This run uses the ASAP7 PDK with modified .lib files. The gates' delay, capacitance and power values were changed, so the results differ from those of the original ASAP7. The other PDK files (.lef, .gds, wire RC) are unchanged.

<file path="src/rtl/traffic_phase_sequencer_if.sv">
// Signal bundle between the ESP32-side controller and the traffic phase sequencer.
// The master drives the requests; the slave (sequencer) drives the decoder outputs.
interface traffic_phase_sequencer_if;
  logic       flash_req;
  logic       ext_enable;
  logic       ext_valid;
  logic [3:0] ext_code;
  logic       ext_dest;
  logic [3:0] ciclo;
  logic       destello;
  logic [1:0] mode;
  logic       fault;

  modport master (
    output flash_req, ext_enable, ext_valid, ext_code, ext_dest,
    input  ciclo, destello, mode, fault
  );

  modport slave (
    input  flash_req, ext_enable, ext_valid, ext_code, ext_dest,
    output ciclo, destello, mode, fault
  );
endinterface

</file>
<file path="src/rtl/traffic_phase_sequencer.sv">
// Fixed-time 4-phase traffic plan with amber-flash fallback and ESP32 remote override.
// Produces the registered cycle code / flash bit consumed by the light decoder.
module traffic_phase_sequencer #(
  parameter int TICK_DIV      = 27_000_000,
  parameter int GREEN_S       = 20,
  parameter int AMBER_S       = 3,
  parameter int FLASH_GREEN_S = 3,
  parameter int STARTUP_S     = 5,
  parameter int WDT_S         = 4
) (
  input  logic                        clk,
  input  logic                        rst,
  traffic_phase_sequencer_if.slave    bus
);

  localparam int             PW       = (TICK_DIV > 1) ? $clog2(TICK_DIV) : 1;
  localparam logic [PW-1:0]  L_PMAX   = PW'(TICK_DIV - 1);
  localparam logic [7:0]     L_GREEN  = 8'(GREEN_S);
  localparam logic [7:0]     L_AMBER  = 8'(AMBER_S);
  localparam logic [7:0]     L_FGREEN = 8'(FLASH_GREEN_S);
  localparam logic [7:0]     L_START  = 8'(STARTUP_S);
  localparam logic [7:0]     L_WDT    = 8'(WDT_S);

  typedef enum logic [1:0] {
    S_FLASH  = 2'd0,
    S_GREEN  = 2'd1,
    S_AMBER  = 2'd2,
    S_REMOTE = 2'd3
  } state_t;

  state_t        r_state, w_state_nx;
  logic [1:0]    r_phase, w_phase_nx;
  logic [7:0]    r_timer, w_timer_nx;
  logic [7:0]    r_wdt, w_wdt_nx;
  logic [3:0]    r_code, w_code_nx;
  logic          r_rdest, w_rdest_nx;
  logic          r_fault, w_fault_nx;
  logic          r_blink, w_blink_nx;
  logic [PW-1:0] r_presc;
  logic [3:0]    r_ciclo, w_ciclo_nx;
  logic          r_destello, w_destello_nx;
  logic [1:0]    r_mode, w_mode_nx;
  logic          w_tick, w_strobe, w_accept, w_wdt_exp;

  function automatic logic f_code_legal(input logic [3:0] code);
    return code <= 4'd8;
  endfunction

  // A green request may only replace a different green once the light has passed amber/flash.
  function automatic logic f_green_conflict(input logic [3:0] code, input logic [3:0] cur);
    return code[0] & cur[0] & (code != cur);
  endfunction

  function automatic logic [1:0] f_phase_of(input logic [3:0] code);
    return 2'((code - 4'd1) >> 1);
  endfunction

  assign w_tick    = (r_presc == L_PMAX);
  assign w_strobe  = bus.ext_enable & bus.ext_valid;
  assign w_accept  = w_strobe & f_code_legal(bus.ext_code)
                   & ~f_green_conflict(bus.ext_code, r_ciclo);
  assign w_wdt_exp = (r_state == S_REMOTE) & w_tick & (r_wdt >= (L_WDT - 8'd1));

  // Free-running prescaler; state changes never disturb it.
  always_ff @(posedge clk) begin
    if (!rst) begin
      r_presc <= '0;
    end else if (w_tick) begin
      r_presc <= '0;
    end else begin
      r_presc <= r_presc + PW'(1);
    end
  end

  // Next-state selection in priority order, then next-output decode.
  always_comb begin
    w_state_nx    = r_state;
    w_phase_nx    = r_phase;
    w_timer_nx    = r_timer;
    w_wdt_nx      = r_wdt;
    w_code_nx     = r_code;
    w_rdest_nx    = r_rdest;
    w_fault_nx    = r_fault;
    w_blink_nx    = r_blink ^ w_tick;
    w_ciclo_nx    = 4'd0;
    w_destello_nx = 1'b0;
    w_mode_nx     = 2'b00;

    if (bus.flash_req) begin
      w_state_nx = S_FLASH;
      w_timer_nx = L_START;
    end else if (w_wdt_exp) begin
      w_fault_nx = 1'b1;
      w_state_nx = S_FLASH;
      w_timer_nx = L_START;
    end else if ((r_state == S_REMOTE) && !bus.ext_enable) begin
      if (r_code == 4'd0) begin
        w_state_nx = S_FLASH;
        w_timer_nx = L_START;
      end else begin
        w_state_nx = S_AMBER;
        w_phase_nx = f_phase_of(r_code);
        w_timer_nx = L_AMBER;
      end
    end else if (w_accept) begin
      w_state_nx = S_REMOTE;
      w_code_nx  = bus.ext_code;
      w_rdest_nx = bus.ext_dest;
      w_wdt_nx   = 8'd0;
    end else begin
      w_fault_nx = r_fault | w_strobe;
      if (r_state == S_REMOTE) begin
        w_wdt_nx = w_tick ? (r_wdt + 8'd1) : r_wdt;
      end else if (w_tick && (r_timer == 8'd1)) begin
        case (r_state)
          S_FLASH: begin
            w_state_nx = S_GREEN;
            w_phase_nx = 2'd0;
            w_timer_nx = L_GREEN;
          end
          S_GREEN: begin
            w_state_nx = S_AMBER;
            w_timer_nx = L_AMBER;
          end
          S_AMBER: begin
            w_state_nx = S_GREEN;
            w_phase_nx = r_phase + 2'd1;
            w_timer_nx = L_GREEN;
          end
          default: begin
            w_state_nx = S_FLASH;
            w_timer_nx = L_START;
          end
        endcase
      end else if (w_tick) begin
        w_timer_nx = r_timer - 8'd1;
      end else begin
        w_timer_nx = r_timer;
      end
    end

    case (w_state_nx)
      S_FLASH: begin
        w_ciclo_nx    = 4'd0;
        w_destello_nx = w_blink_nx;
        w_mode_nx     = 2'b00;
      end
      S_GREEN: begin
        w_ciclo_nx    = 4'({w_phase_nx, 1'b1});
        w_destello_nx = (w_timer_nx <= L_FGREEN) ? w_blink_nx : 1'b0;
        w_mode_nx     = 2'b01;
      end
      S_AMBER: begin
        w_ciclo_nx    = 4'({w_phase_nx, 1'b0}) + 4'd2;
        w_destello_nx = 1'b0;
        w_mode_nx     = 2'b01;
      end
      S_REMOTE: begin
        w_ciclo_nx    = w_code_nx;
        w_destello_nx = ((w_code_nx != 4'd0) && !w_code_nx[0]) ? 1'b0 : (w_rdest_nx & w_blink_nx);
        w_mode_nx     = 2'b10;
      end
      default: begin
        w_ciclo_nx    = 4'd0;
        w_destello_nx = 1'b0;
        w_mode_nx     = 2'b00;
      end
    endcase
  end

  // State and registered decoder outputs.
  always_ff @(posedge clk) begin
    if (!rst) begin
      r_state    <= S_FLASH;
      r_phase    <= 2'd0;
      r_timer    <= L_START;
      r_wdt      <= 8'd0;
      r_code     <= 4'd0;
      r_rdest    <= 1'b0;
      r_fault    <= 1'b0;
      r_blink    <= 1'b0;
      r_ciclo    <= 4'd0;
      r_destello <= 1'b0;
      r_mode     <= 2'b00;
    end else begin
      r_state    <= w_state_nx;
      r_phase    <= w_phase_nx;
      r_timer    <= w_timer_nx;
      r_wdt      <= w_wdt_nx;
      r_code     <= w_code_nx;
      r_rdest    <= w_rdest_nx;
      r_fault    <= w_fault_nx;
      r_blink    <= w_blink_nx;
      r_ciclo    <= w_ciclo_nx;
      r_destello <= w_destello_nx;
      r_mode     <= w_mode_nx;
    end
  end

  assign bus.ciclo    = r_ciclo;
  assign bus.destello = r_destello;
  assign bus.mode     = r_mode;
  assign bus.fault    = r_fault;

endmodule

</file>
<file path="src/flat_wrapper.sv">
// flat-port wrapper written by rule: the top's interface ports become plain ports
module traffic_phase_sequencer_flat 
#(
  parameter int TICK_DIV      = 27_000_000,
  parameter int GREEN_S       = 20,
  parameter int AMBER_S       = 3,
  parameter int FLASH_GREEN_S = 3,
  parameter int STARTUP_S     = 5,
  parameter int WDT_S         = 4
)
  (clk, rst, bus_flash_req, bus_ext_enable, bus_ext_valid, bus_ext_code, bus_ext_dest, bus_ciclo, bus_destello, bus_mode, bus_fault);
  traffic_phase_sequencer_if bus_i ();
  input  logic clk;
  input  logic rst;
  input wire logic [$bits(bus_i.flash_req)-1:0] bus_flash_req;
  input wire logic [$bits(bus_i.ext_enable)-1:0] bus_ext_enable;
  input wire logic [$bits(bus_i.ext_valid)-1:0] bus_ext_valid;
  input wire logic [$bits(bus_i.ext_code)-1:0] bus_ext_code;
  input wire logic [$bits(bus_i.ext_dest)-1:0] bus_ext_dest;
  output wire logic [$bits(bus_i.ciclo)-1:0] bus_ciclo;
  output wire logic [$bits(bus_i.destello)-1:0] bus_destello;
  output wire logic [$bits(bus_i.mode)-1:0] bus_mode;
  output wire logic [$bits(bus_i.fault)-1:0] bus_fault;
  assign bus_i.flash_req = bus_flash_req;
  assign bus_i.ext_enable = bus_ext_enable;
  assign bus_i.ext_valid = bus_ext_valid;
  assign bus_i.ext_code = bus_ext_code;
  assign bus_i.ext_dest = bus_ext_dest;
  assign bus_ciclo = bus_i.ciclo;
  assign bus_destello = bus_i.destello;
  assign bus_mode = bus_i.mode;
  assign bus_fault = bus_i.fault;
  traffic_phase_sequencer #(.TICK_DIV(TICK_DIV), .GREEN_S(GREEN_S), .AMBER_S(AMBER_S), .FLASH_GREEN_S(FLASH_GREEN_S), .STARTUP_S(STARTUP_S), .WDT_S(WDT_S)) u_core (.clk(clk), .rst(rst), .bus(bus_i));
endmodule
</file>
<file path="config.mk">
export PLATFORM = asap7
export DESIGN_NAME = traffic_phase_sequencer_flat
export DESIGN_NICKNAME = d
export VERILOG_FILES = /design/src/rtl/traffic_phase_sequencer_if.sv /design/src/rtl/traffic_phase_sequencer.sv /design/src/flat_wrapper.sv
export SDC_FILE = /design/constraint.sdc
export NUM_CORES = 1
export LEC_CHECK = 0
export BUFFER_PORTS_ARGS = -buffer_cell BUFx2_ASAP7_75t_R
export CELL_PAD_IN_SITES_DETAIL_PLACEMENT = 1
export CELL_PAD_IN_SITES_GLOBAL_PLACEMENT = 1
export CORE_MARGIN = 1
export CORE_UTILIZATION = 49
export CORNER = TC
export DETAILED_ROUTE_END_ITERATION = 7
export PLACE_DENSITY_LB_ADDON = 0.05
export SKIP_LAST_GASP = 1
export SLEW_MARGIN = 0
export SYNTH_ARGS = -nofsm -noshare
export SYNTH_HDL_FRONTEND = slang
export SYNTH_SLANG_ARGS = --single-unit
export TC_NLDM_LIB_FILES = /design/modified/asap7sc7p5t_AO_RVT_TT_nldm_211120.lib /design/modified/asap7sc7p5t_INVBUF_RVT_TT_nldm_220122.lib /design/modified/asap7sc7p5t_OA_RVT_TT_nldm_211120.lib /design/modified/asap7sc7p5t_SIMPLE_RVT_TT_nldm_211120.lib /design/modified/asap7sc7p5t_SEQ_RVT_TT_nldm_220123.lib
</file>
<file path="constraint.sdc">
# times in ps, capacitances in fF
create_clock -name clk -period 890 [get_ports clk]
set_input_delay 178 -clock clk [delete_from_list [all_inputs] [get_ports clk]]
set_output_delay 178 -clock clk [all_outputs]
set_load 5 [all_outputs]
</file>
<file path="asap7_excerpts/config.mk">
# Some lines of asap7/config.mk
# The design's config.mk overrides what is set with ?=.
export DONT_USE_CELLS          = *x1p*_ASAP7* *xp*_ASAP7*
export DONT_USE_CELLS          += SDF* ICG*
export PLACE_DENSITY ?= 0.60
export MIN_ROUTING_LAYER       ?= M2
export MIN_CLK_ROUTING_LAYER   ?= M4
export MAX_ROUTING_LAYER       ?= M7
</file>
<file path="asap7_excerpts/tech.lef">
# Some lines of asap7/lef/asap7_tech_1x_201209.lef
LAYER M2
  TYPE ROUTING ;
  DIRECTION HORIZONTAL ;
  WIDTH 0.018 ;
  PITCH 0.045 0.036 ;
END M2
LAYER M3
  TYPE ROUTING ;
  DIRECTION VERTICAL ;
  PITCH 0.036 ;
  WIDTH 0.018 ;
END M3
LAYER M4
  TYPE ROUTING ;
  DIRECTION HORIZONTAL ;
  PITCH 0.048 ;
  WIDTH 0.024 ;
END M4
LAYER M5
  TYPE ROUTING ;
  DIRECTION VERTICAL ;
  PITCH 0.048 ;
  WIDTH 0.024 ;
END M5
LAYER M6
  TYPE ROUTING ;
  DIRECTION HORIZONTAL ;
  PITCH 0.064 ;
  WIDTH 0.032 ;
END M6
LAYER M7
  TYPE ROUTING ;
  DIRECTION VERTICAL ;
  PITCH 0.064 ;
  WIDTH 0.032 ;
  TYPE ROUTING ;
  DIRECTION VERTICAL ;
END M7
# Some lines of asap7/lef/asap7sc7p5t_28_R_1x_220121a.lef
SITE asap7sc7p5t
  CLASS CORE ;
  SIZE 0.054 BY 0.270 ;
END asap7sc7p5t
</file>
<file path="asap7_excerpts/setRC.tcl">
# Some lines of asap7/setRC.tcl
# Resistance in kohm and capacitance in fF, per um of wire. Final timing uses extracted values instead.
set_layer_rc -layer M2 -resistance 4.62311E-02 -capacitance 1.84542E-01
set_layer_rc -layer M3 -resistance 3.63251E-02 -capacitance 1.53955E-01
set_layer_rc -layer M4 -resistance 2.03083E-02 -capacitance 1.89434E-01
set_layer_rc -layer M5 -resistance 1.93005E-02 -capacitance 1.71593E-01
set_layer_rc -layer M6 -resistance 1.18619E-02 -capacitance 1.76146E-01
set_layer_rc -layer M7 -resistance 1.25311E-02 -capacitance 1.47030E-01
set_wire_rc -signal -resistance 3.23151E-02 -capacitance 1.73323E-01
set_wire_rc -clock -resistance 5.13971E-02 -capacitance 1.44549E-01
</file>
<file path="asap7_excerpts/modified/cells.lib">
/* Modified .lib (not the original ASAP7 values) */
/* Excerpt of the modified library that the flow read. It holds, for a selection of cell families,
   the type with the most total area after synthesis of run 1. Some cells of the worst setup path
   after layout of run 1 are included. Some of that path's arcs have their delay table, with only
   the index points near the path's slews and loads. Further tables are examples, with their first
   few index points only. All files have the units and conditions of the first. Everything else is
   left out. */
/* /design/modified/asap7sc7p5t_AO_RVT_TT_nldm_211120.lib (modified) */
library (asap7sc7p5t_AO_RVT_TT_nldm_211120) {
  delay_model : table_lookup;
  capacitive_load_unit (1,ff);
  leakage_power_unit : "1pW";
  time_unit : "1ps";
  voltage_unit : "1V";
  nom_voltage : 0.7;
  lu_table_template (delay_template_7x7_x1) {
    variable_1 : input_net_transition;
    variable_2 : total_output_net_capacitance;
  }
  cell (AO21x1_ASAP7_75t_R) {
    area : 0.08748;
    leakage_power () {
      value : 97.0664;
    }
    pin (Y) {
      direction : output;
      function : "(A1 * A2) + (B)";
      timing () {
        related_pin : "A1";
        timing_sense : positive_unate;
        timing_type : combinational;
        cell_rise (delay_template_7x7_x1) {
          index_1 ("5, 10");
          index_2 ("0.72, 1.44");
          values ( \
            "18.1748, 21.742", \
            "19.3824, 22.9479" \
          );
        }
      }
    }
    pin (A1) {
      direction : input;
      capacitance : 0.522663;
      rise_capacitance : 0.522663;
      fall_capacitance : 0.51463;
    }
    pin (A2) {
      direction : input;
      capacitance : 0.535819;
      rise_capacitance : 0.535819;
      fall_capacitance : 0.535433;
    }
    pin (B) {
      direction : input;
      capacitance : 0.536493;
      rise_capacitance : 0.530639;
      fall_capacitance : 0.536493;
    }
  }
}
/* /design/modified/asap7sc7p5t_INVBUF_RVT_TT_nldm_220122.lib (modified) */
library (asap7sc7p5t_INVBUF_RVT_TT_nldm_211120) {
  lu_table_template (delay_template_7x7_x1) {
    variable_1 : input_net_transition;
    variable_2 : total_output_net_capacitance;
  }
  cell (BUFx2_ASAP7_75t_R) {
    area : 0.0729;
    leakage_power () {
      value : 117.326;
    }
    pin (Y) {
      direction : output;
      function : "A";
      timing () {
        related_pin : "A";
        timing_sense : positive_unate;
        timing_type : combinational;
        cell_rise (delay_template_7x7_x1) {
          index_1 ("5, 10, 20");
          index_2 ("1.44, 2.88, 5.76");
          values ( \
            "20.5669, 24.5936, 31.8498", \
            "22.7258, 26.668, 34.0571", \
            "26.6492, 30.618, 37.8421" \
          );
        }
      }
    }
    pin (A) {
      direction : input;
      capacitance : 0.507565;
      rise_capacitance : 0.507565;
      fall_capacitance : 0.507518;
    }
  }
  cell (INVx1_ASAP7_75t_R) {
    area : 0.04374;
    leakage_power () {
      value : 39.3923;
    }
    pin (Y) {
      direction : output;
      function : "!A";
      timing () {
        related_pin : "A";
        timing_sense : negative_unate;
        timing_type : combinational;
        cell_rise (delay_template_7x7_x1) {
          index_1 ("5, 10, 20");
          index_2 ("0.72, 1.44");
          values ( \
            "7.04529, 10.0381", \
            "8.87335, 11.8482", \
            "11.8251, 15.574" \
          );
        }
      }
    }
    pin (A) {
      direction : input;
      capacitance : 0.657124;
      rise_capacitance : 0.657124;
      fall_capacitance : 0.656826;
    }
  }
}
/* /design/modified/asap7sc7p5t_OA_RVT_TT_nldm_211120.lib (modified) */
library (asap7sc7p5t_OA_RVT_TT_nldm_211120) {
  lu_table_template (delay_template_7x7_x1) {
    variable_1 : input_net_transition;
    variable_2 : total_output_net_capacitance;
  }
  cell (OA211x2_ASAP7_75t_R) {
    area : 0.11664;
    leakage_power () {
      value : 201.226;
    }
    pin (Y) {
      direction : output;
      function : "(A1 * B * C) + (A2 * B * C)";
      timing () {
        related_pin : "A1";
        timing_sense : positive_unate;
        timing_type : combinational;
        cell_rise (delay_template_7x7_x1) {
          index_1 ("5, 10");
          index_2 ("1.44, 2.88");
          values ( \
            "39.8553, 46.198", \
            "41.9899, 48.3407" \
          );
        }
      }
    }
    pin (A1) {
      direction : input;
      capacitance : 0.571068;
      rise_capacitance : 0.565254;
      fall_capacitance : 0.571068;
    }
    pin (A2) {
      direction : input;
      capacitance : 0.604782;
      rise_capacitance : 0.604482;
      fall_capacitance : 0.604782;
    }
    pin (B) {
      direction : input;
      capacitance : 0.46076;
      rise_capacitance : 0.46076;
      fall_capacitance : 0.453432;
    }
    pin (C) {
      direction : input;
      capacitance : 0.473211;
      rise_capacitance : 0.473211;
      fall_capacitance : 0.463152;
    }
  }
}
/* /design/modified/asap7sc7p5t_SIMPLE_RVT_TT_nldm_211120.lib (modified) */
library (asap7sc7p5t_SIMPLE_RVT_TT_nldm_211120) {
  lu_table_template (delay_template_7x7_x1) {
    variable_1 : input_net_transition;
    variable_2 : total_output_net_capacitance;
  }
  power_lut_template (power_template_7x7_x1) {
    variable_1 : input_transition_time;
    variable_2 : total_output_net_capacitance;
  }
  cell (AND3x1_ASAP7_75t_R) {
    area : 0.08748;
    leakage_power () {
      value : 141.064;
    }
    pin (Y) {
      direction : output;
      function : "(A * B * C)";
      internal_power () {
        related_pin : "C";
        rise_power (power_template_7x7_x1) {
          index_1 ("5, 10");
          index_2 ("0.72, 1.44, 2.88");
          values ( \
            "0.0798043, 0.0832855, 0.0870272", \
            "0.07718, 0.0805017, 0.0842658" \
          );
        }
      }
    }
    pin (A) {
      direction : input;
      capacitance : 0.672321;
      rise_capacitance : 0.671576;
      fall_capacitance : 0.672321;
    }
    pin (B) {
      direction : input;
      capacitance : 0.630437;
      rise_capacitance : 0.630437;
      fall_capacitance : 0.616855;
    }
    pin (C) {
      direction : input;
      capacitance : 0.629611;
      rise_capacitance : 0.629611;
      fall_capacitance : 0.614776;
    }
  }
  cell (AND3x2_ASAP7_75t_R) {
    area : 0.10206;
    pin (Y) {
      direction : output;
      function : "(A * B * C)";
      timing () {
        related_pin : "B";
        timing_sense : positive_unate;
        timing_type : combinational;
        cell_fall (delay_template_7x7_x1) {
          index_1 ("10, 20");
          index_2 ("1.44, 2.88");
          values ( \
            "23.7472, 27.3108", \
            "28.2623, 31.9323" \
          );
        }
      }
    }
    pin (A) {
      direction : input;
      capacitance : 0.673122;
      rise_capacitance : 0.671649;
      fall_capacitance : 0.673122;
    }
    pin (B) {
      direction : input;
      capacitance : 0.627918;
      rise_capacitance : 0.627918;
      fall_capacitance : 0.614881;
    }
    pin (C) {
      direction : input;
      capacitance : 0.66589;
      rise_capacitance : 0.66589;
      fall_capacitance : 0.651927;
    }
  }
  cell (NAND2x1_ASAP7_75t_R) {
    area : 0.08748;
    leakage_power () {
      value : 114.044;
    }
    pin (Y) {
      direction : output;
      function : "(!A) + (!B)";
      timing () {
        related_pin : "A";
        timing_sense : negative_unate;
        timing_type : combinational;
        cell_rise (delay_template_7x7_x1) {
          index_1 ("5, 10, 20");
          index_2 ("0.72, 1.44");
          values ( \
            "15.7732, 20.2788", \
            "18.3806, 23.0341", \
            "23.9411, 28.5068" \
          );
        }
      }
      internal_power () {
        related_pin : "B";
        rise_power (power_template_7x7_x1) {
          index_1 ("5, 10");
          index_2 ("0.72, 1.44");
          values ( \
            "0.155116, 0.161286", \
            "0.149014, 0.153848" \
          );
        }
      }
    }
    pin (A) {
      direction : input;
      capacitance : 1.14861;
      rise_capacitance : 1.14861;
      fall_capacitance : 1.10661;
    }
    pin (B) {
      direction : input;
      capacitance : 1.14878;
      rise_capacitance : 1.14706;
      fall_capacitance : 1.14878;
    }
  }
  cell (NOR2x1_ASAP7_75t_R) {
    area : 0.08748;
    leakage_power () {
      value : 77.9597;
    }
    pin (Y) {
      direction : output;
      function : "(!A * !B)";
      timing () {
        related_pin : "A";
        timing_sense : negative_unate;
        timing_type : combinational;
        cell_rise (delay_template_7x7_x1) {
          index_1 ("5, 10, 20");
          index_2 ("0.72, 1.44");
          values ( \
            "13.1995, 17.1897", \
            "15.338, 19.3596", \
            "18.7332, 23.2083" \
          );
        }
      }
    }
    pin (A) {
      direction : input;
      capacitance : 1.13154;
      rise_capacitance : 1.08903;
      fall_capacitance : 1.13154;
    }
    pin (B) {
      direction : input;
      capacitance : 1.14941;
      rise_capacitance : 1.14941;
      fall_capacitance : 1.14662;
    }
  }
  cell (OR3x1_ASAP7_75t_R) {
    area : 0.08748;
    leakage_power () {
      value : 135.338;
    }
    pin (Y) {
      direction : output;
      function : "(A) + (B) + (C)";
      timing () {
        related_pin : "C";
        timing_sense : positive_unate;
        timing_type : combinational;
        cell_fall (delay_template_7x7_x1) {
          index_1 ("10, 20, 40, 80");
          index_2 ("0.72, 1.44, 2.88");
          values ( \
            "55.8221, 62.7279, 74.1523", \
            "59.832, 66.7283, 78.1054", \
            "66.9128, 73.877, 85.3329", \
            "77.0515, 84.3116, 96.1653" \
          );
        }
      }
    }
    pin (A) {
      direction : input;
      capacitance : 0.609254;
      rise_capacitance : 0.609254;
      fall_capacitance : 0.607094;
    }
    pin (B) {
      direction : input;
      capacitance : 0.569654;
      rise_capacitance : 0.557995;
      fall_capacitance : 0.569654;
    }
    pin (C) {
      direction : input;
      capacitance : 0.569948;
      rise_capacitance : 0.557202;
      fall_capacitance : 0.569948;
    }
  }
  cell (OR3x2_ASAP7_75t_R) {
    area : 0.10206;
    pin (Y) {
      direction : output;
      function : "(A) + (B) + (C)";
      timing () {
        related_pin : "C";
        timing_sense : positive_unate;
        timing_type : combinational;
        cell_fall (delay_template_7x7_x1) {
          index_1 ("20, 40, 80, 160");
          index_2 ("2.88, 5.76, 11.52");
          values ( \
            "81.3095, 94.0376, 115.271", \
            "88.7606, 101.459, 122.58", \
            "100.639, 113.747, 135.333", \
            "118.802, 132.491, 154.698" \
          );
        }
      }
    }
    pin (A) {
      direction : input;
      capacitance : 0.609204;
      rise_capacitance : 0.609204;
      fall_capacitance : 0.608439;
    }
    pin (B) {
      direction : input;
      capacitance : 0.567645;
      rise_capacitance : 0.555933;
      fall_capacitance : 0.567645;
    }
    pin (C) {
      direction : input;
      capacitance : 0.597884;
      rise_capacitance : 0.585962;
      fall_capacitance : 0.597884;
    }
  }
  cell (XNOR2x2_ASAP7_75t_R) {
    area : 0.16038;
    leakage_power () {
      value : 340.613;
    }
    pin (Y) {
      direction : output;
      function : "(A * B) + (!A * !B)";
      timing () {
        related_pin : "A";
        timing_sense : positive_unate;
        timing_type : combinational;
        when : "B";
        cell_rise (delay_template_7x7_x1) {
          index_1 ("5, 10");
          index_2 ("1.44, 2.88");
          values ( \
            "27.4832, 32.1214", \
            "28.9323, 33.5699" \
          );
        }
      }
    }
    pin (A) {
      direction : input;
      capacitance : 0.962928;
      rise_capacitance : 0.958709;
      fall_capacitance : 0.962928;
    }
    pin (B) {
      direction : input;
      capacitance : 0.930945;
      rise_capacitance : 0.930945;
      fall_capacitance : 0.827412;
    }
  }
}
/* /design/modified/asap7sc7p5t_SEQ_RVT_TT_nldm_220123.lib (modified) */
library (asap7sc7p5t_SEQ_RVT_TT_nldm_220123) {
  lu_table_template (delay_template_7x7) {
    variable_1 : input_net_transition;
    variable_2 : total_output_net_capacitance;
  }
  power_lut_template (passive_power_template_7x1) {
    variable_1 : input_transition_time;
  }
  cell (DFFHQNx1_ASAP7_75t_R) {
    area : 0.2916;
    leakage_power () {
      value : 199.871;
    }
    pin (QN) {
      direction : output;
      function : "IQN";
      timing () {
        related_pin : "CLK";
        timing_sense : non_unate;
        timing_type : rising_edge;
        cell_fall (delay_template_7x7) {
          index_1 ("20, 40");
          index_2 ("1.44, 2.88, 5.76");
          values ( \
            "58.9778, 67.7916, 80.9671", \
            "64.945, 73.757, 86.9348" \
          );
        }
      }
    }
    pin (CLK) {
      direction : input;
      capacitance : 0.455747;
      rise_capacitance : 0.455488;
      fall_capacitance : 0.455747;
      internal_power () {
        when : "(!D * !QN)";
        fall_power (passive_power_template_7x1) {
          index_1 ("5, 10");
          values ( \
            "0.45907, 0.456324" \
          );
        }
      }
    }
    pin (D) {
      direction : input;
      capacitance : 0.536469;
      rise_capacitance : 0.536469;
      fall_capacitance : 0.533478;
    }
    ff (IQN,IQNN) {
      clocked_on : "CLK";
      next_state : "!D";
    }
  }
}
</file>
The following results are with the modified .lib, not the original.
# Word level (Yosys, flattened, before mapping)
# Cells that the tools add are included.
# op_classes
order_cmp	3
n_addsub	6
muxes	44
bitwise	15
reduce_logical	16
eq_ne	11
# ops
operator	n
$mux 8	10
$mux 2	14
$add 25x1->25 const B	1
$eq 25x25->1 const B	1
$mux 4	4
$pmux 4 s4	1
$pmux 5 s2	1
$mux 1	9
$add 8x1->8 const B	1
$and 1x1->1	8
$eq 2x2->1 const B	4
$eq 8x1->1 const B	1
$ge 8x2->1 const B	1
$le 8x2->1 const B	1
$pmux 2 s2	2
$sub 8x1->8 const B	1
$pmux 2 s3	1
$reduce_or 2->1	3
$not 1->1	5
$reduce_and 5->1	1
$add 3x2->4 const B	1
$eq 2x1->1 const B	2
$le 4x4->1 const B	1
$logic_not 2->1	2
other kinds (15)	19
# totals
out_inout_bits	8
wordCells	107
reg_bits	59

# Depth between registers and ports, before layout
# Gate-level depths: netlist of run 1.
# logic_depth
depth_word	12
depth_mapped	10

# Worst setup path after synthesis of run 1
# OpenSTA, ideal clock, no wires.
# synth_path
path_type	reg-to-reg
from	register u_core.r_presc[0]
to	register u_core.r_presc[24]
path_stages_with_launch	10
n_path_buf	1
arrival_time_ps	766.8
slack_ps	117.3
cell_sequence	DFFHQNx1 OR5x1 OR5x1 BUFx3 OR5x1 OR3x2 OR2x2 OR3x1 OR2x2 AND3x2
# synth_via
elab_chain_len	2
elab_cells_between_ends	3
cone_classes	add/sub (1); eq/ne (1); reduce/logical (1)
# synth_rtl
item	line_no	source
from (decl)	traffic_phase_sequencer.sv:39	logic [PW-1:0] r_presc;
from (signal assigned)	traffic_phase_sequencer.sv:71	r_presc <= r_presc + PW'(1);
branches (longest 2 deep; another with $add 25x1->25)	--	
# Several ways; the timed one is not identified.
# A chain may end at the register's enable or synchronous reset.

# Worst setup path after layout of run 1
# Ends and elaborated chain as after synthesis.

# Use of the excerpt's cells after synthesis of run 1
# synth_cell_usage
lib_cell	n	total_area_um2
DFFHQNx1	59	17.204
AND3x1	37	3.237
NAND2x1	30	2.624
OR3x1	24	2.100
INVx1	36	1.575
XNOR2x2	9	1.443
OA211x2	10	1.166
BUFx2	15	1.094
NOR2x1	12	1.050
AO21x1	10	0.875
AND3x2	1	0.102
OR3x2	1	0.102
other types (19)	108	12.480
all cells	352	45.052

# Cell delays on the worst setup path of the routed design of run 1
# With extracted wires. A load is pins plus wire; the timer also models wire resistance, so a delay can differ from the table's value at that load.
# layout_path_start
path_type	reg-to-reg
launch_clock_arrival_ps	74.6
# layout_arcs
lib_cell	arc	edge_in_out	wire_delay_in_ps	in_slew_ps	fanout	output_load_fF	arc_delay_ps
DFFHQNx1	CLK -> QN	rise -> fall	0.0	33.9	5	4.26	78.1
OR5x1	A -> Y	fall -> fall	0.3	48.3	6	4.53	125.6
OR5x1	D -> Y	fall -> fall	0.3	86.0	2	1.45	119.3
OR5x1	E -> Y	fall -> fall	0.2	43.4	4	3.31	125.9
OR3x2	C -> Y	fall -> fall	0.4	69.2	4	3.24	98.9
OR2x2	B -> Y	fall -> fall	0.2	42.0	3	2.72	70.5
OR3x1	C -> Y	fall -> fall	0.1	31.3	3	2.75	81.0
OR2x2	B -> Y	fall -> fall	0.2	50.6	1	0.81	65.2
AND3x2	B -> Y	fall -> fall	0.1	19.6	1	0.61	26.0
# layout_path_end
arrival_time_ps	867.0
t_required_ps	961.6
slack_ps	94.7

The following results are with the modified .lib, not the original.
==> results of run 1 <==
==> final timing paths <==
path	startpoint	to
min	u_core.r_wdt[6]$_SDFFE_PN0P_	u_core.r_wdt[6]$_SDFFE_PN0P_
min reg2reg	u_core.r_wdt[6]$_SDFFE_PN0P_	u_core.r_wdt[6]$_SDFFE_PN0P_
max	u_core.r_presc[0]$_SDFF_PP0_	u_core.r_presc[24]$_SDFF_PP0_
max reg2reg	u_core.r_presc[0]$_SDFF_PP0_	u_core.r_presc[24]$_SDFF_PP0_
==> cell usage after synthesis (4+ instances only) <==
master and n:
AND2x2 16, AND3x1 37, AND4x1 12, AND5x1 7, AO21x1 10, AO32x1 4
AOI21x1 4, BUFx2 15, DFFHQNx1 59, INVx1 36, NAND2x1 30, NOR2x1 12
OA211x2 10, OA21x2 8, OA31x2 4, OAI21x1 7, OR2x2 19, OR3x1 24
OR4x1 5, OR5x1 4, XNOR2x2 9, XOR2x2 6
==> power breakdown <==
group | total, uW | switching (uW) | internal (uW)
Clock | 43.6 | 27.3 | 16.3
Combinational | 11.2 | 6.66 | 4.49
Sequential | 64.2 | 1.09 | 63.1
==> per-layer routing <==
layer  track usage [%]  share of wire, %  up-vias
M7                   0                 0        -
M6                   0                 0        0
M5               2.340               1.8        0
M4               2.111               5.4       14
M3               17.07                50       98
M2               18.02                43     1702
M1                   -                 -     1250
==> stage by stage <==
stage,setup WS (ps),util (%),instances,total power (uW)
2_1_floorplan,117.3,-,352,76.25
3_3_place_gp,113.6,52.30,424,78.22
3_5_place_dp,102.5,52.30,424,78.29
4_1_cts,96.43,53.59,439,120.1
5_1_grt,79.80,53.59,439,123.0
6_report,94.68,53.59,439,119.0
==> final cells by class <==
| cell class | instances | area, um2 |
|---|---|---|
| clock buffers | 13 | 1.035 |
| clock inverters | 2 | 0.1312 |
| fillers | 621 | 41.92 |
| inverters | 36 | 1.575 |
| multi-input cells | 241 | 25.09 |
| flip-flops and latches | 59 | 17.20 |
| well taps | 70 | 2.041 |
| repair buffers | 18 | 1.327 |
==> cells by family (layout without fill, tap and decap cells) <==
logic type	count (synthesis)	in the layout	share of synthesized area [%]
and+or+nand+nor	172	172	35.37
DFF	59	59	38.19
AOI/OAI and AO/OA	54	54	14.98
buffers and inverters	52	69	6.117
xor gates and xnor gates	15	15	5.340
==> registers in the layout, summed over array words and instances (netlist names) <==
signal / count
u_core.bus.mode: 2
u_core.r_presc: 25
u_core.r_wdt: 8
u_core.r_state: 2
u_core.r_rdest: 1
u_core.r_phase: 2
u_core.r_timer: 8
u_core.bus.ciclo: 4
u_core.r_blink: 1
u_core.r_code: 4
u_core.bus.destello: 1
u_core.bus.fault: 1
==> worst max-delay path: cells and delay by family (launching register included) <==
kind	cells	cell delay [ps]
and+or+nand+nor	8	712
DFF	1	78
==> summary.md, run 1 <==
| Metric | Value |
|---|---|
| Status | `finished clean` |
| Leak Pwr | `0.04780 uW` |
| Dpl cell area | `47.24 um2` |
| Crit-path cells | `OR5x1, OR5x1, OR5x1, OR3x2, OR2x2, OR3x1, OR2x2, AND3x2` |
| Drt pass-1 iters | `4` |
| Final Cycle Share | `89.36%` |
| First DRT Iteration DRCs | `76` |
| Power density over the cells | `2459 mW/mm2` |
| Total core area | `90.32 um2` |
| Post-Synthesis Cells | `352` |
| Post-DP HPWL | `624.7 um` |
| Slew @ Worst Pin | `227.3 ps` |
| Setup TNS | `0 ps` |
| Die Ht | `11.59 um` |
| Startpoint class of the critical path | `register` |
| Post_cts resized | `0` |
| Final global-route overflow total | `0` |
| GRT Total Usage | `8.147%` |
| Initial Util | `49.88%` |
| Hold depth | `1` |
| Min Tclk post-route | `795.3 ps` |
| M3 WL | `419 um` |
| Clk pin slew, worst setup/hold paths | `34 ps` |
| CP required | `962 ps` |
| DR vias | `3064` |
| GP Congestion | `0.5581` |
| Max stage delay cell, worst path | `OR5x1` |
| Clk sink count | `59` |
| R2r worst-path depth | `8` |
| Final hold vios | `0` |
| CP peak stage delay | `126 ps` |
| Setup crit end kind | `register` |
| Reg2Reg Setup Slack | `95 ps` |
| Final Skew | `7.566 ps` |
| Max Cap Viol | `0` |
| Number of library cell types mapped by synthesis | `31` |
| DRC | `0` |
| Pin count of the biggest net entering global routing | `26` |
| Synth Register Bits | `59` |
| Hold_ws | `55.82 ps` |
| Die ar. | `134.3 um2` |
| Fraction of layout cells with a size suffix above 1 | `29.81%` |
| Fmax | `1257 MHz` |
| Post-synth ARST share | `0%` |
| Skew-Pair Late Insertion Delay | `76 ps` |
| H-tree depth | `3` |
| Ys Warns | `1` |
| Crit Path Max Fanout | `6` |
| Num ports | `18` |
| Root Buffer | `BUFx2` |
| CTS max path bufs | `2` |
| # setup viols final | `0` |
| # diodes | `0` |
| Area Overhead vs Synth | `7.444%` |
| IO Port Bufs | `17` |
| Post-Syn Area | `45.05 um2` |
| Slew Limit Fails | `0` |
| Syn_area_per_cell | `0.1280 um2` |
| Top post-synthesis cells by area | `DFFHQNx1, AND3x1, NAND2x1, OR3x1, OR2x2` |
| Fin nets | `375` |
| Hold Crit Class | `reg2reg` |
| RSZ-0062 raised after global routing | `false` |
| Most common cell after layout, fill and taps aside | `DFFHQNx1` |
| Vias in the first global route | `3062` |
| Finished Cell Area | `48.41 um2` |
| Vias per cell | `6.979` |
| First-pass GRT wire length | `1.415 mm` |
| Most frequent cells in the layout | `DFFHQNx1, AND3x1, INVx1, NAND2x1, BUFx2` |
| Die X | `11.59 um` |
| WL M2 | `360 um` |
| Crit path top cell by count | `OR5x1` |
| Routed M4 length | `45 um` |
| Largest area contributor in the netlist | `DFFHQNx1` |
| Synth Flop Type | `DFFHQNx1` |
| CTS Hold Buffers Added | `0` |
| Site Rows | `35` |
| CP Class | `reg2reg` |
| Inserted Clock Buffers | `9` |
| Slew headroom | `28.98%` |
| Post-DRT Antenna Nets | `0` |
| Top cell type's share of synthesized area | `38.19%` |
| CTS tree | `built` |
| Maximum vdd ir drop | `0.5664 mV` |
| Worst Path Arrival | `867 ps` |
| Post-CTS Setup Inserts | `0` |
| Syn nets | `362` |
| Seq/Total Area, Yosys | `38.19%` |
| Drt total wl | `840 um` |
| Routed len/inst | `1.913 um` |
(Power assumes the default switching activity.)
==> inputs of run 2 (changes only) <==
BUFFER_PORTS_ARGS = -buffer_cell BUFx4_ASAP7_75t_R   (was -buffer_cell BUFx2_ASAP7_75t_R)
The following results are with the modified .lib, not the original.
==> run 2 against run 1 <==
Against the previous run: wire length down 0.12%; cell area up 0.75%; first-iteration DRC count up 5.3%; clock skew down 0.60 ps; register-to-register slack about the same; maximum frequency up 0.15%; sequential share of layout area down 0.27 points; setup slack better by 1.2 ps; total power down 1.8%.
==> summary.md, run 2 (synthesis results as in run 1) <==
| Metric | Value |
|---|---|
| Post-CTS Setup Inserts | `0 (unchanged)` |
| Most common cell after layout, fill and taps aside | `DFFHQNx1 (unchanged)` |
| Initial Util | `49.88% (unchanged)` |
| RSZ-0062 raised after global routing | `false (unchanged)` |
| Design Power | `116.9 uW (was 119.0 uW)` |
| Post_cts resized | `0 (unchanged)` |
| Leak Pwr | `0.04869 uW (was 0.04780 uW)` |
| Startpoint class of the critical path | `register (unchanged)` |
| Finished Cell Area | `48.77 um2 (was 48.41 um2)` |
| Hold Crit Class | `reg2reg (unchanged)` |
| Routed len/inst | `1.916 um (was 1.913 um)` |
| Status | `finished clean (unchanged)` |
| IO Port Bufs | `17 (unchanged)` |
| Die ar. | `134.3 um2 (unchanged)` |
| DR vias | `3029 (was 3064)` |
| Post-DP HPWL | `628.2 um (was 624.7 um)` |
| Vias per cell | `6.916 (was 6.979)` |
| Reg2Reg Setup Slack | `96 ps (was 95 ps)` |
| CTS max path bufs | `2 (unchanged)` |
| Root Buffer | `BUFx2 (unchanged)` |
| Drt total wl | `839 um (was 840 um)` |
| Num ports | `18 (unchanged)` |
| Final hold vios | `0 (unchanged)` |
| Inserted Clock Buffers | `9 (unchanged)` |
| Fin nets | `375 (unchanged)` |
| Final Cycle Share | `89.23% (was 89.36%)` |
| Clk pin slew, worst setup/hold paths | `37 ps (was 34 ps)` |
| Slew @ Worst Pin | `223.2 ps (was 227.3 ps)` |
| FILL cells | `646 (was 621)` |
| CP required | `963 ps (was 962 ps)` |
| Post-DRT Antenna Nets | `0 (unchanged)` |
| RR Endpoint | `u_core.r_presc[24]$_SDFF_PP0_ (unchanged)` |
| Setup crit end | `u_core.r_presc[24]$_SDFF_PP0_ (unchanged)` |
| Max Cap Viol | `0 (unchanged)` |
| Final core utilization | `54.00% (was 53.59%)` |
| Dpl cell area | `47.73 um2 (was 47.24 um2)` |
| Min Tclk post-route | `794.2 ps (was 795.3 ps)` |
| Final Skew | `6.968 ps (was 7.566 ps)` |
| Fmax | `1259 MHz (was 1257 MHz)` |
| R2r worst-path depth | `8 (unchanged)` |
| First DRT Iteration DRCs | `80 (was 76)` |
| Worst r2r src | `u_core.r_presc[3]$_SDFF_PP0_ (was u_core.r_presc[0]$_SDFF_PP0_)` |
| H-tree depth | `3 (unchanged)` |
| Final global-route overflow total | `0 (unchanged)` |
| Slew headroom | `30.24% (was 28.98%)` |
| Vias in the first global route | `2978 (was 3062)` |
| Most frequent cells in the layout | `DFFHQNx1, AND3x1, INVx1, NAND2x1, OR3x1 (was DFFHQNx1, AND3x1, INVx1, NAND2x1, BUFx2)` |
| Setup TNS | `0 ps (unchanged)` |
| DRC | `0 (unchanged)` |
| Die X | `11.59 um (unchanged)` |
| Reg with most FFs | `u_core.r_presc (unchanged)` |
| Clk sink count | `59 (unchanged)` |
| CP Class | `reg2reg (unchanged)` |
| First-pass GRT wire length | `1.393 mm (was 1.415 mm)` |
| # diodes | `0 (unchanged)` |
| Site Rows | `35 (unchanged)` |
| Crit Path Max Fanout | `6 (unchanged)` |
| Area Overhead vs Synth | `8.253% (was 7.444%)` |
| Setup crit end kind | `register (unchanged)` |
| GP Congestion | `0.5587 (was 0.5581)` |
| Regs by FF count | `u_core.r_presc (25), u_core.r_timer (8), u_core.r_wdt (8) (unchanged)` |
| Die Ht | `11.59 um (unchanged)` |
| Worst Path Arrival | `867 ps (about the same)` |
| CTS Hold Buffers Added | `0 (unchanged)` |
| Drt pass-1 iters | `3 (was 4)` |
| Pin count of the biggest net entering global routing | `26 (unchanged)` |
| Power density over the cells | `2396 mW/mm2 (was 2459 mW/mm2)` |
| Fraction of layout cells with a size suffix above 1 | `29.62% (was 29.81%)` |
| GRT Total Usage | `8.008% (was 8.147%)` |
| CP Launch Point | `u_core.r_presc[3]$_SDFF_PP0_ (was u_core.r_presc[0]$_SDFF_PP0_)` |
| CTS tree | `built (unchanged)` |
| Total core area | `90.32 um2 (unchanged)` |
| Slew Limit Fails | `0 (unchanged)` |
| # setup viols final | `0 (unchanged)` |
| Skew-Pair Late Insertion Delay | `76 ps (about the same)` |
| Maximum vdd ir drop | `0.7395 mV (was 0.5664 mV)` |
| Largest register FFs | `25 (unchanged)` |
[run 2: cell types whose count changed in the layout (fill, tap and decap cells not counted), sizes merged]
cell,change
BUF,-2
INV,+1
[run 2: routing by layer]
metal / global-route usage (%) / wire length [um] / part of all wire, %
M4: 2.259 / 40 / 4.8
M5: 2.186 / 17 / 2.0
M7: 0 / 0 / 0
M6: 0 / 0 / 0
M3: 16.43 / 417 / 50
M2: 18.06 / 363 / 43
[run 2: area by class of cell]
cell class              count  area, um2  share of cell area, %
multi-input cells         241      25.09                  51.45
clock buffers              11     0.8456                  1.734
clock inverters             3     0.1895                 0.3886
well taps                  70      2.041                  4.185
inverters                  36      1.575                  3.229
repair buffers             18      1.823                  3.737
flip-flops and latches     59      17.20                  35.28
[run 2: power by group]
part / switching, uW / internal [uW] / leakage [uW] / total (uW)
logic: 6.68 / 4.98 / 0.0366 / 11.7
clock network: 27.2 / 13.7 / 0.000842 / 40.9
registers: 1.07 / 63.1 / 0.0113 / 64.2
total: 34.9 / 81.9 / 0.0487 / 117
[run 2: through the flow]
step	hold WS [ps]	setup slack, ps	instances
after floorplan	54.68	117.3	352
after global placement	56.81	113.6	424
after detailed placement	56.73	101.5	424
after CTS	55.99	91.29	438
after global routing	58.65	72.71	438
final	55.82	95.85	438
[run 2: critical path, stage by stage, from the launching register on]
cell and delay (ps):
DFFHQNx1 70, OR5x1 133, OR5x1 120, OR5x1 126, OR3x2 99, OR2x2 70, OR3x1 80, OR2x2 65
AND3x2 26
[run 2: worst min-delay path by stage]
stage / depth (start not counted) / slack, ps / end / startpoint
detailed placement: 1 / 57 / u_core.r_wdt[6]$_SDFFE_PN0P_ / u_core.r_wdt[6]$_SDFFE_PN0P_
finish: 1 / 56 / u_core.r_wdt[6]$_SDFFE_PN0P_ / u_core.r_wdt[6]$_SDFFE_PN0P_
CTS: 1 / 56 / u_core.r_wdt[6]$_SDFFE_PN0P_ / u_core.r_wdt[6]$_SDFFE_PN0P_
global placement: 1 / 57 / u_core.r_wdt[6]$_SDFFE_PN0P_ / u_core.r_wdt[6]$_SDFFE_PN0P_
global route: 1 / 59 / u_core.r_wdt[6]$_SDFFE_PN0P_ / u_core.r_wdt[6]$_SDFFE_PN0P_
floorplan: 1 / 55 / u_core.r_wdt[6]$_SDFFE_PN0P_ / u_core.r_wdt[6]$_SDFFE_PN0P_
==> inputs of run 3 (changes only) <==
CELL_PAD_IN_SITES_DETAIL_PLACEMENT = 0   (was 1)
The following results are with the modified .lib, not the original.
==> run 3 against run 2 <==
Against the previous run: sequential power hardly changed; first-iteration DRC count fell by 14%; sequential share of layout area down 0.64 points; critical endpoint unchanged; critical path depth unchanged; via count shrank 1.1%; clock skew rose by 0.73 ps; wire length down 6.0%; largest power group is now the clock network; maximum frequency up 0.58%.
==> summary.md, run 3 (synthesis results as in run 1) <==
| Metric | Value |
|---|---|
| Status | `finished clean (unchanged)` |
| CTS Hold Buffers Added | `0 (unchanged)` |
| Pin count of the biggest net entering global routing | `26 (unchanged)` |
| Finished Cell Area | `49.67 um2 (was 48.77 um2)` |
| Initial Util | `49.88% (unchanged)` |
| Most frequent cells in the layout | `DFFHQNx1, AND3x1, INVx1, NAND2x1, OR3x1 (unchanged)` |
| Max stage delay cell, worst path | `OR5x1 (unchanged)` |
| Reg2Reg Setup Slack | `100 ps (was 96 ps)` |
| Root Buffer | `BUFx2 (unchanged)` |
| H-tree depth | `3 (unchanged)` |
| Worst Path Arrival | `866 ps (was 867 ps)` |
| Combinational power share | `8.2% (was 10.0%)` |
| Regs by FF count | `u_core.r_presc (25), u_core.r_timer (8), u_core.r_wdt (8) (unchanged)` |
| CTS tree | `built (unchanged)` |
| Min Tclk post-route | `789.5 ps (was 794.2 ps)` |
| Final core utilization | `55.00% (was 54.00%)` |
| Clock power share | `46.5% (was 35.0%)` |
| Reg with most FFs | `u_core.r_presc (unchanged)` |
| P_int | `102.6 uW (was 81.85 uW)` |
| CP peak stage delay | `128 ps (was 133 ps)` |
| Post_cts resized | `0 (unchanged)` |
| Hold Crit Class | `reg2reg (unchanged)` |
| Slew headroom | `31.40% (was 30.24%)` |
| Crit path top cell by count | `OR5x1 (unchanged)` |
| Crit Path Max Fanout | `6 (unchanged)` |
| Final Skew | `7.693 ps (was 6.968 ps)` |
| First-pass GRT wire length | `1.306 mm (was 1.393 mm)` |
| Share of power burned in registers | `45.3% (was 55.0%)` |
| DR vias | `2996 (was 3029)` |
| Most common cell after layout, fill and taps aside | `DFFHQNx1 (unchanged)` |
| Drt total wl | `789 um (was 839 um)` |
| Die Ht | `11.59 um (unchanged)` |
| Post-DRT Antenna Nets | `0 (unchanged)` |
| Skew-Pair Late Insertion Delay | `77 ps (was 76 ps)` |
| Post-CTS Setup Inserts | `0 (unchanged)` |
| Final Cycle Share | `88.71% (was 89.23%)` |
| Dpl cells | `424 (unchanged)` |
| Leak Pwr | `0.04996 uW (was 0.04869 uW)` |
| Psw | `38.96 uW (was 34.95 uW)` |
| Startpoint class of the critical path | `register (unchanged)` |
| Die ar. | `134.3 um2 (unchanged)` |
| Net Sw Frac | `27.52% (was 29.91%)` |
| Vias in the first global route | `2836 (was 2978)` |
| FILL cells | `503 (was 646)` |
| Num ports | `18 (unchanged)` |
| Routed len/inst | `1.793 um (was 1.916 um)` |
| GRT Total Usage | `7.514% (was 8.008%)` |
| Site Rows | `35 (unchanged)` |
| Total core area | `90.32 um2 (unchanged)` |
| Final hold vios | `0 (unchanged)` |
| Die X | `11.59 um (unchanged)` |
| Crit-path cells | `OR5x1, OR5x1, OR5x1, OR3x2, OR2x2, OR3x1, OR2x2, AND3x2 (unchanged)` |
| CP Class | `reg2reg (unchanged)` |
| Final global-route overflow total | `0 (unchanged)` |
| Slew @ Worst Pin | `219.5 ps (was 223.2 ps)` |
| Dpl cell area | `47.73 um2 (unchanged)` |
| Fmax | `1267 MHz (was 1259 MHz)` |
| Vias per cell | `6.809 (was 6.916)` |
| IO Port Bufs | `17 (unchanged)` |
| GP Congestion | `0.5587 (unchanged)` |
| Inserted Clock Buffers | `9 (unchanged)` |
| Clk pin slew, worst setup/hold paths | `41 ps (was 37 ps)` |
| Area Overhead vs Synth | `10.26% (was 8.253%)` |
| Slew Limit Fails | `0 (unchanged)` |
| Max Cap Viol | `0 (unchanged)` |
| Power density over the cells | `2850 mW/mm2 (was 2396 mW/mm2)` |
| Clk sink count | `59 (unchanged)` |
| Fin nets | `375 (unchanged)` |
| Drt pass-1 iters | `4 (was 3)` |
| First DRT Iteration DRCs | `69 (was 80)` |
| Post-DP HPWL | `577.8 um (was 628.2 um)` |
| Largest register FFs | `25 (unchanged)` |
| Setup TNS | `0 ps (unchanged)` |
| Maximum vdd ir drop | `1.382 mV (was 0.7395 mV)` |
| # setup viols final | `0 (unchanged)` |
| Setup crit end kind | `register (unchanged)` |
| # diodes | `0 (unchanged)` |
| DRC | `0 (unchanged)` |
| Design Power | `141.6 uW (was 116.9 uW)` |
| CTS max path bufs | `2 (unchanged)` |
| CP required | `966 ps (was 963 ps)` |
| Post-Layout Cell Count | `440 (was 438)` |
| Fraction of layout cells with a size suffix above 1 | `30.00% (was 29.62%)` |
| RSZ-0062 raised after global routing | `false (unchanged)` |
run 3: changes by cell type in the layout (fill, tap and decap cells not counted), sizes merged:
| cell | before | now |
|---|---|---|
| BUF | 29 | 30 |
| INV | 39 | 40 |
run 3: path summary, 6_finish.rpt:
kind | from | to | cells past startpoint
setup / recovery | u_core.r_presc[1]$_SDFF_PP0_ | u_core.r_presc[24]$_SDFF_PP0_ | 8
hold / removal | u_core.r_wdt[6]$_SDFFE_PN0P_ | u_core.r_wdt[6]$_SDFFE_PN0P_ | 1
setup reg to reg | u_core.r_presc[1]$_SDFF_PP0_ | u_core.r_presc[24]$_SDFF_PP0_ | 8
hold reg to reg | u_core.r_wdt[6]$_SDFFE_PN0P_ | u_core.r_wdt[6]$_SDFFE_PN0P_ | 1
run 3: per-stage QoR:
step                      hold slack, ps  setup slack (ps)
after floorplan                    54.68             117.3
after global placement             56.81             113.6
after global routing               58.39             78.72
after detailed placement           56.91             106.9
after CTS                          55.84             100.9
final                              55.23             100.5
run 3: area by class of cell:
| cell class | instances | area (um2) | share of cell area, % |
|---|---|---|---|
| Inverter | 36 | 1.575 | 3.170 |
| Sequential cell | 59 | 17.20 | 34.63 |
| Tap cell | 70 | 2.041 | 4.109 |
| Timing Repair Buffer | 18 | 1.823 | 3.669 |
| Multi-Input combinational cell | 241 | 25.09 | 50.51 |
| Clock buffer | 12 | 1.648 | 3.317 |
| Clock inverter | 4 | 0.2916 | 0.5870 |
run 3: routing by layer:
layer  routed length, um  up-vias  part of all wire, %  GRT usage, %
M4                    50       19                  6.3         1.813
M2                   337     1610                   43         17.58
M5                    17        0                  2.2         2.371
M7                     0        -                    0             0
M1                     -     1251                    -             -
M6                     0        0                    0             0
M3                   383      116                   49         14.90
run 3: worst max-delay path, delay by kind of cell (launching register included):
| family | cells | cell delay, ps |
|---|---|---|
| and+or+nand+nor | 8 | 710 |
| DFF | 1 | 77 |
run 3: power groups by stage:
stage	clock network (uW)	logic, uW	registers [uW]
6_report	65.8	11.6	64.1
2_1_floorplan	0	9.48	66.8
3_3_place_gp	0	11.7	67.0
3_5_place_dp	0	11.6	67.1
4_1_cts	66.5	11.7	64.1
5_1_grt	69.5	12.2	64.2
